`src/rtl/sar_adc_sequencer.sv`:
```
// rtl/sar_adc_sequencer.sv - multi-channel scan scheduler for one SAR ADC controller
// Settles the mux, pulses adc_start, averages 2**AVG_LOG2 conversions and hands results downstream.
module sar_adc_sequencer #(
   parameter int BITS        = 8,
   parameter int NUM_CH      = 4,
   parameter int CH_W        = 2,
   parameter int AVG_LOG2    = 2,
   parameter int SETTLE_CYC  = 3,
   parameter int TIMEOUT_CYC = 64
) (
   input  logic              clk,
   input  logic              rst_n,
   input  logic              trigger,
   input  logic              continuous,
   input  logic              stop,
   input  logic [NUM_CH-1:0] ch_mask,
   output logic [CH_W-1:0]   mux_sel,
   output logic              adc_start,
   input  logic [BITS-1:0]   adc_val,
   input  logic              adc_out_valid,
   output logic [BITS-1:0]   result_data,
   output logic [CH_W-1:0]   result_ch,
   output logic              result_err,
   output logic              result_valid,
   input  logic              result_ready,
   output logic              busy
);

   localparam int ACC_W  = BITS + AVG_LOG2;
   localparam int CNT_W  = (AVG_LOG2 > 0) ? AVG_LOG2 : 1;
   localparam int NSAMP  = 1 << AVG_LOG2;
   localparam int SET_W  = $clog2(SETTLE_CYC + 1);
   localparam int TMO_W  = $clog2(TIMEOUT_CYC + 1);

   typedef enum logic [2:0] {
      S_IDLE,
      S_SETTLE,
      S_START,
      S_CONVERT,
      S_OUTPUT
   } state_t;

   state_t            state_q;
   logic [NUM_CH-1:0] mask_q;
   logic              cont_q;
   logic [CH_W-1:0]   mux_sel_q;
   logic              adc_start_q;
   logic              vld_prev_q;
   logic [ACC_W-1:0]  acc_q;
   logic [CNT_W-1:0]  samp_cnt_q;
   logic [SET_W-1:0]  settle_cnt_q;
   logic [TMO_W-1:0]  tmo_cnt_q;
   logic [BITS-1:0]   result_data_q;
   logic [CH_W-1:0]   result_ch_q;
   logic              result_err_q;
   logic              result_valid_q;
   logic              busy_q;

   logic [ACC_W-1:0]  acc_d;
   logic              valid_rise;
   logic              samp_last;
   logic [CH_W:0]     start_hit;
   logic [CH_W:0]     next_hit;
   logic [CH_W:0]     wrap_hit;

   // Returns {found, index} of the lowest set bit of m at or above position lo.
   function automatic logic [CH_W:0] first_from(input logic [NUM_CH-1:0] m, input int lo);
      logic [CH_W:0] r;
      r = '0;
      for (int i = NUM_CH - 1; i >= 0; i--) begin
         if (m[i] && (i >= lo)) begin
            r = {1'b1, CH_W'(i)};
         end
      end
      return r;
   endfunction

   assign start_hit  = first_from(ch_mask, 0);
   assign next_hit   = first_from(mask_q, int'(mux_sel_q) + 1);
   assign wrap_hit   = first_from(mask_q, 0);
   assign valid_rise = adc_out_valid & ~vld_prev_q;
   assign acc_d      = acc_q + ACC_W'(adc_val);
   assign samp_last  = (32'(samp_cnt_q) == 32'(NSAMP - 1));

   always_ff @(posedge clk or negedge rst_n) begin
      if (!rst_n) begin
         state_q        <= S_IDLE;
         mask_q         <= '0;
         cont_q         <= 1'b0;
         mux_sel_q      <= '0;
         adc_start_q    <= 1'b0;
         vld_prev_q     <= 1'b0;
         acc_q          <= '0;
         samp_cnt_q     <= '0;
         settle_cnt_q   <= '0;
         tmo_cnt_q      <= '0;
         result_data_q  <= '0;
         result_ch_q    <= '0;
         result_err_q   <= 1'b0;
         result_valid_q <= 1'b0;
         busy_q         <= 1'b0;
      end else begin
         vld_prev_q  <= adc_out_valid;
         adc_start_q <= 1'b0;
         case (state_q)
            S_IDLE: begin
               if (trigger && start_hit[CH_W]) begin
                  mask_q       <= ch_mask;
                  cont_q       <= continuous;
                  mux_sel_q    <= start_hit[CH_W-1:0];
                  settle_cnt_q <= '0;
                  busy_q       <= 1'b1;
                  state_q      <= S_SETTLE;
               end
            end
            S_SETTLE: begin
               if (settle_cnt_q == SET_W'(SETTLE_CYC - 1)) begin
                  adc_start_q <= 1'b1;
                  state_q     <= S_START;
               end else begin
                  settle_cnt_q <= settle_cnt_q + 1'b1;
               end
            end
            S_START: begin
               tmo_cnt_q <= '0;
               state_q   <= S_CONVERT;
            end
            S_CONVERT: begin
               if (valid_rise) begin
                  if (!samp_last) begin
                     acc_q       <= acc_d;
                     samp_cnt_q  <= samp_cnt_q + 1'b1;
                     adc_start_q <= 1'b1;
                     state_q     <= S_START;
                  end else begin
                     acc_q          <= acc_d;
                     result_data_q  <= acc_d[ACC_W-1:AVG_LOG2];
                     result_ch_q    <= mux_sel_q;
                     result_err_q   <= 1'b0;
                     result_valid_q <= 1'b1;
                     state_q        <= S_OUTPUT;
                  end
               end else if (tmo_cnt_q == TMO_W'(TIMEOUT_CYC - 1)) begin
                  result_data_q  <= '0;
                  result_ch_q    <= mux_sel_q;
                  result_err_q   <= 1'b1;
                  result_valid_q <= 1'b1;
                  state_q        <= S_OUTPUT;
               end else begin
                  tmo_cnt_q <= tmo_cnt_q + 1'b1;
               end
            end
            S_OUTPUT: begin
               if (result_ready) begin
                  result_valid_q <= 1'b0;
                  acc_q          <= '0;
                  samp_cnt_q     <= '0;
                  settle_cnt_q   <= '0;
                  if (next_hit[CH_W]) begin
                     mux_sel_q <= next_hit[CH_W-1:0];
                     state_q   <= S_SETTLE;
                  end else if (cont_q && !stop && wrap_hit[CH_W]) begin
                     mux_sel_q <= wrap_hit[CH_W-1:0];
                     state_q   <= S_SETTLE;
                  end else begin
                     busy_q  <= 1'b0;
                     state_q <= S_IDLE;
                  end
               end
            end
            default: begin
               busy_q  <= 1'b0;
               state_q <= S_IDLE;
            end
         endcase
      end
   end

   assign mux_sel      = mux_sel_q;
   assign adc_start    = adc_start_q;
   assign result_data  = result_data_q;
   assign result_ch    = result_ch_q;
   assign result_err   = result_err_q;
   assign result_valid = result_valid_q;
   assign busy         = busy_q;

endmodule

```
`config.mk`:
```
export PLATFORM = ihp-sg13g2
export DESIGN_NAME = sar_adc_sequencer
export DESIGN_NICKNAME = d
export VERILOG_FILES = /design/src/rtl/sar_adc_sequencer.sv
export SDC_FILE = /design/constraint.sdc
export NUM_CORES = 1
export LEC_CHECK = 0
export ABC_AREA = 1
export BUFFER_PORTS_ARGS = -buffer_cell sg13g2_buf_2
export CORE_ASPECT_RATIO = 0.6
export CORE_MARGIN = 24
export CORE_UTILIZATION = 40
export CTS_CLUSTER_DIAMETER = 150
export DETAILED_ROUTE_END_ITERATION = 12
export GPL_TIMING_DRIVEN = 1
export MAX_ROUTING_LAYER = Metal4
export PLACE_DENSITY = 0.71
export SYNTH_ARGS = -nofsm -noshare
export SYNTH_HDL_FRONTEND = slang
export SYNTH_SLANG_ARGS = --single-unit
```
`constraint.sdc`:
```
create_clock -name clk -period 1.2 [get_ports clk]
set_clock_uncertainty 0.05 [all_clocks]
set_input_delay 0.06 -clock clk [delete_from_list [all_inputs] [get_ports clk]]
set_output_delay 0.06 -clock clk [all_outputs]
set_load 0.01 [all_outputs]
```
# Word-level counts from Yosys, hierarchy flattened
# Cells that the tools add are included.
# op_classes
n_addsub	5
mul	0
div	0
magnitude_cmp	4
n_eq_ne	21
n_shift	0
muxes	61
n_bitwise	3
reduce_logical	25
# ops
operator	count
$mux W3	18
$mux W2	12
$mux W8	3
$mux W10	2
$ne A2 B2 Y1 const B	10
$pmux W10 S2	1
$reduce_and A4 Y1	5
$mux W1	15
$pmux W3 S5	1
$mux W7	2
$pmux W7 S2	1
$add A10 B8 Y10	1
$ne A3 B3 Y1 const B	3
$reduce_and A3 Y1	3
$pmux W2 S2	2
$reduce_bool A2 Y1	4
$add A7 B1 Y7 const B	1
$eq A7 B6 Y1 const B	1
$logic_and A1 B1 Y1	7
$eq A3 B2 Y1 const B	2
$ge A1 B3 Y1 const A	2
$ge A2 B3 Y1 const A	2
$pmux W2 S3	1
$reduce_and A5 Y1	1
15 further kinds	19
# totals
register_bits	46
latchBits	0
ramBits	0
rom_bits	0
inputBits	19
out_inout_bits	16
wordCells	134
n_memories	0

# Longest topological paths before layout
# depth
word_depth	10
depth_mapped	18
depth_no_buf	18

# Least setup slack after synthesis
# Ideal clock, no wire load.
# synth_timing
kind	reg2reg
start	register tmo_cnt_q[1]
end	register result_ch_q[0] (netlist: result_ch[0])
setup_time_ns	0.120
arrival_ns	1.189
t_required_ns	1.030
setup_slack_ns	-0.159
path_stages_with_launch	16
n_path_buf	1
synth_period_minus_slack_ns	1.359
cell_sequence	dfrbpq_1 > nand2_2 > nor2_2 > inv_2 > nor2_2 > inv_2 > nor2_2 > inv_2 > nor2_2 > inv_2 > o21ai_1 > nand3_1 > nor2_2 > buf_8 > nor2_2 > a21oi_2
# synth_via
elab_chain_len	3
# synth_lines
element	line	rtl
start, declared	52	logic [TMO_W-1:0] tmo_cnt_q;
start signal, assigned	150	tmo_cnt_q <= tmo_cnt_q + 1'b1;
$eq A7 B6 Y1	143	end else if (tmo_cnt_q == TMO_W'(TIMEOUT_CYC - 1)) begin
$reduce_bool A2 Y1 (no source line)	n/a	
$reduce_and A3 Y1 (no source line)	n/a	
end signal, assigned	138	result_ch_q <= mux_sel_q;
end signal, assigned	145	result_ch_q <= mux_sel_q;
end, declared	54	logic [CH_W-1:0] result_ch_q;
# Every way passes these cells.
# A chain may end at the register's enable or synchronous reset.

# Final worst setup path
# Ends and elaborated chain as after synthesis.

==> results.cfg <==
[clock_network]
cts_buffers = 9
cts_tree = done
cts_root_buf = buf_4
cts_sinks = 46
clk_latency_ns = 0.23
clock_path_buffers = 2
htree_num_levels = 3
clkTransAtPathRegs_ns = 0.05

[setup_path]
endpoint_kind = register
path_common_cell = nor2_2
critPathLaunchType = register
crit_chain = nand2_2 -> nor2_2 -> inv_2 -> nor2_2 -> inv_2 -> nor2_2 -> inv_2 -> nor2_2 -> inv_2 -> o21ai_1 -> nand3_1 -> nor2_2 -> buf_8 -> nor2_2 -> a21oi_2
crit_path_max_fanout = 7
crit_family = simple AND/OR/NAND/NOR gates
crit_type = reg2reg
critPathBufInv = 5
required_ns = 1.26
crit_arrival_ns = 1.53
max_stage_delay_ns = 0.20
crit_path_top_delay_cell = dfrbpq_2

[outcome]
violations = setup timing
run_status = complete, but fails checks

[synth]
yosysTopAreaCellShare_pct = 51.8
ys_ff_latch = 46
syn_avg_cell_area_um2 = 14.6
synth.distinct_cells = 20
yosys.area_share.xor_xnor_pct = 4.34
yosys.area_share.simple_pct = 22.1
syn_nets = 317
synth_flop_cell = dfrbpq_1
ys_top_cells_by_area = dfrbpq_1 (52%), nand2_1 (8.5%), o21ai_1 (7.7%)
synth_comb_area_leader = simple AND/OR/NAND/NOR gates
synth_compound_area_share_pct = 13.1
seq_area_frac_synth_pct = 51.8
yosysWarnings = 1
syn_area_mm2 = 0.00435
yosys.area.top_type = dfrbpq_1
synthCells = 298
muxShareOfSynthArea_pct = 0.417

[detailed_routing]
dr_wl_metal3_mm = 4.28
wirelength_metal2_mm = 4.22
vias = 2244
dr_wl_metal4_um = 101
avgViaCountPerCell = 5.22
dr.first_iter.drc_count = 97
wl_per_cell_um = 20.0
drc_errors = 0
drt-total-wl_mm = 8.60
drt_pass1_iterations = 4
ant_nets = 0
highest_layer = Metal4

[global_route]
grt_overflow_total = 0
antenna_found_initial = 0
grtUsageTotal_pct = 7.11
grt_pass1_vias = 2403
grt_max_degree = 9
grt_pass1_wl_mm = 13.6

[sta]
grt_setup_unrepaired = yes
worst_pin_slew_ns = 0.237
setup_slack_ns = -0.270
final.min_clock_period_ns = 1.47
fmax_mhz = 680
setup_viol = 26
relSlewSlack_pct = 90.5
setup_tns_ns = -5.50
slew_violations = 0
hold_viol = 0
fin_hold_ws_ns = 0.0230
drv_fanout = 0
fin_crit_sh_pct = 123

[floorplanning]
row_count = 20
initial_core_util_pct = 42.8
die_x_um = 183
coreArea_mm2 = 0.0102
die-area_mm2 = 0.0235
tap_cells = 0
ios = 35
die-height_um = 129

[placed_design]
hpwl_mm = 6.51
dp_cells = 395
place_congestion = 0.626
io_buffers = 34

[cells_and_area]
drive_gt1_share_pct = 30.2
syn2layout_area_growth_pct = 32.2
nets = 449
layout.cells.non_filler = 430
diodes = 0

[power_and_ir_drop]
power_leakage_nw = 310
finalPower_mw = 6.44
ir_drop_uv = 11600
power.density_mw_per_mm2 = 1120

[flow_run]
cap_viol_max_count = 0

[hold_path]
hp-class = in2async
==> flip-flops by register name, summed over array words and instances, names as in the netlist <==
register,flops
result_valid,1
result_ch,2
result_data,8
acc_q,10
state_q,3
tmo_cnt_q,7
mux_sel,2
settle_cnt_q,2
mask_q,4
vld_prev_q,1
busy,1
adc_start,1
cont_q,1
result_err,1
samp_cnt_q,2
==> layer usage <==
metal,up-vias,track usage [%]
Metal1,1239,-
Metal2,981,11.3
Metal3,24,9.27
Metal4,0,0
Metal5,-,-
==> metrics by stage <==
step                util, %  cell area (µm²)  worst slack (ns)
detailed placement     51.3             5220            -0.226
finish                 56.6             5760            -0.270
global placement       51.3             5220            -0.148
floorplan                 -             4410            -0.158
CTS                    54.9             5580            -0.249
global route           56.6             5760            -0.392
==> power by group <==
group / switching, mW / internal [mW]
Clock: 0.333 / 0.281
Sequential: 0.255 / 2.98
Combinational: 1.45 / 1.15
==> worst paths after layout <==
check | from | endpoint | slack [ns] | cells after the start
setup / recovery | tmo_cnt_q[1]$_DFFE_PN0P_ | result_ch[0]$_DFFE_PN0P_ | -0.27 | 15
hold / removal | rst_n | cont_q$_DFFE_PN0P_ | 0.02 | 1
setup reg to reg | tmo_cnt_q[1]$_DFFE_PN0P_ | result_ch[0]$_DFFE_PN0P_ | -0.27 | 15
hold reg to reg | tmo_cnt_q[6]$_DFFE_PN0P_ | tmo_cnt_q[6]$_DFFE_PN0P_ | 0.23 | 2
max in group asynchronous | rst_n | result_err$_DFFE_PN0P_ | 0.70 | 3
min in group clk | adc_val[0] | acc_q[0]$_DFFE_PN0P_ | 0.05 | 4
==> synthesized netlist by cell type, types with 5 or more instances <==
library cell / count
inv_1: 52
dfrbpq_1: 46
xor2_1: 12
nor2_1: 21
a21oi_1: 19
nand3_1: 12
o21ai_1: 37
inv_2: 7
nand2_2: 5
nor3_1: 7
nand2_1: 51
nor2_2: 13
nor2b_1: 5
==> placed cells by master (no fill, tap or decap) <==
cell type,count
xnor2_1,1
a22oi_1,2
xor2_1,12
inv_1,49
nand2_2,21
buf_1,69
nor3_2,2
nor2b_2,1
nor2_2,19
inv_2,8
a21oi_1,8
dfrbpq_2,7
buf_2,42
nor2_1,15
buf_4,9
nor2b_1,4
dfrbpq_1,39
nand2_1,35
inv_4,4
a21oi_2,13
nand2b_1,3
mux2_1,1
buf_8,4
nand3_1,12
o21ai_1,37
nor3_1,5
dlygate4sd3_1,7
a21o_1,1
==> repair_timing <==
| action | 4_1_cts | 5_1_grt |
|---|---|---|
| hold endpoints to repair | 7 | 0 |
| setup buffers | 10 | 14 |
| hold buffers | 7 | 0 |
| pin swaps | 12 | 12 |
| resized for setup | 14 | 27 |
| setup endpoints to repair | 26 | 37 |
==> cell type report <==
type / instances / area, µm²
Multi-Input combinational cell: 192 / 1900
Clock inverter: 2 / 10.9
Timing Repair Buffer: 122 / 1090
Clock buffer: 9 / 131
Fill cell: 564 / 4410
Sequential cell: 46 / 2270
Inverter: 59 / 357
==> kinds of logic after synthesis <==
group	Yosys count
flops	46
buf+inv	60
simple gates	117
mux	1
compound gates	61
xor+xnor	13
Power figures use the tool's default switching activity.
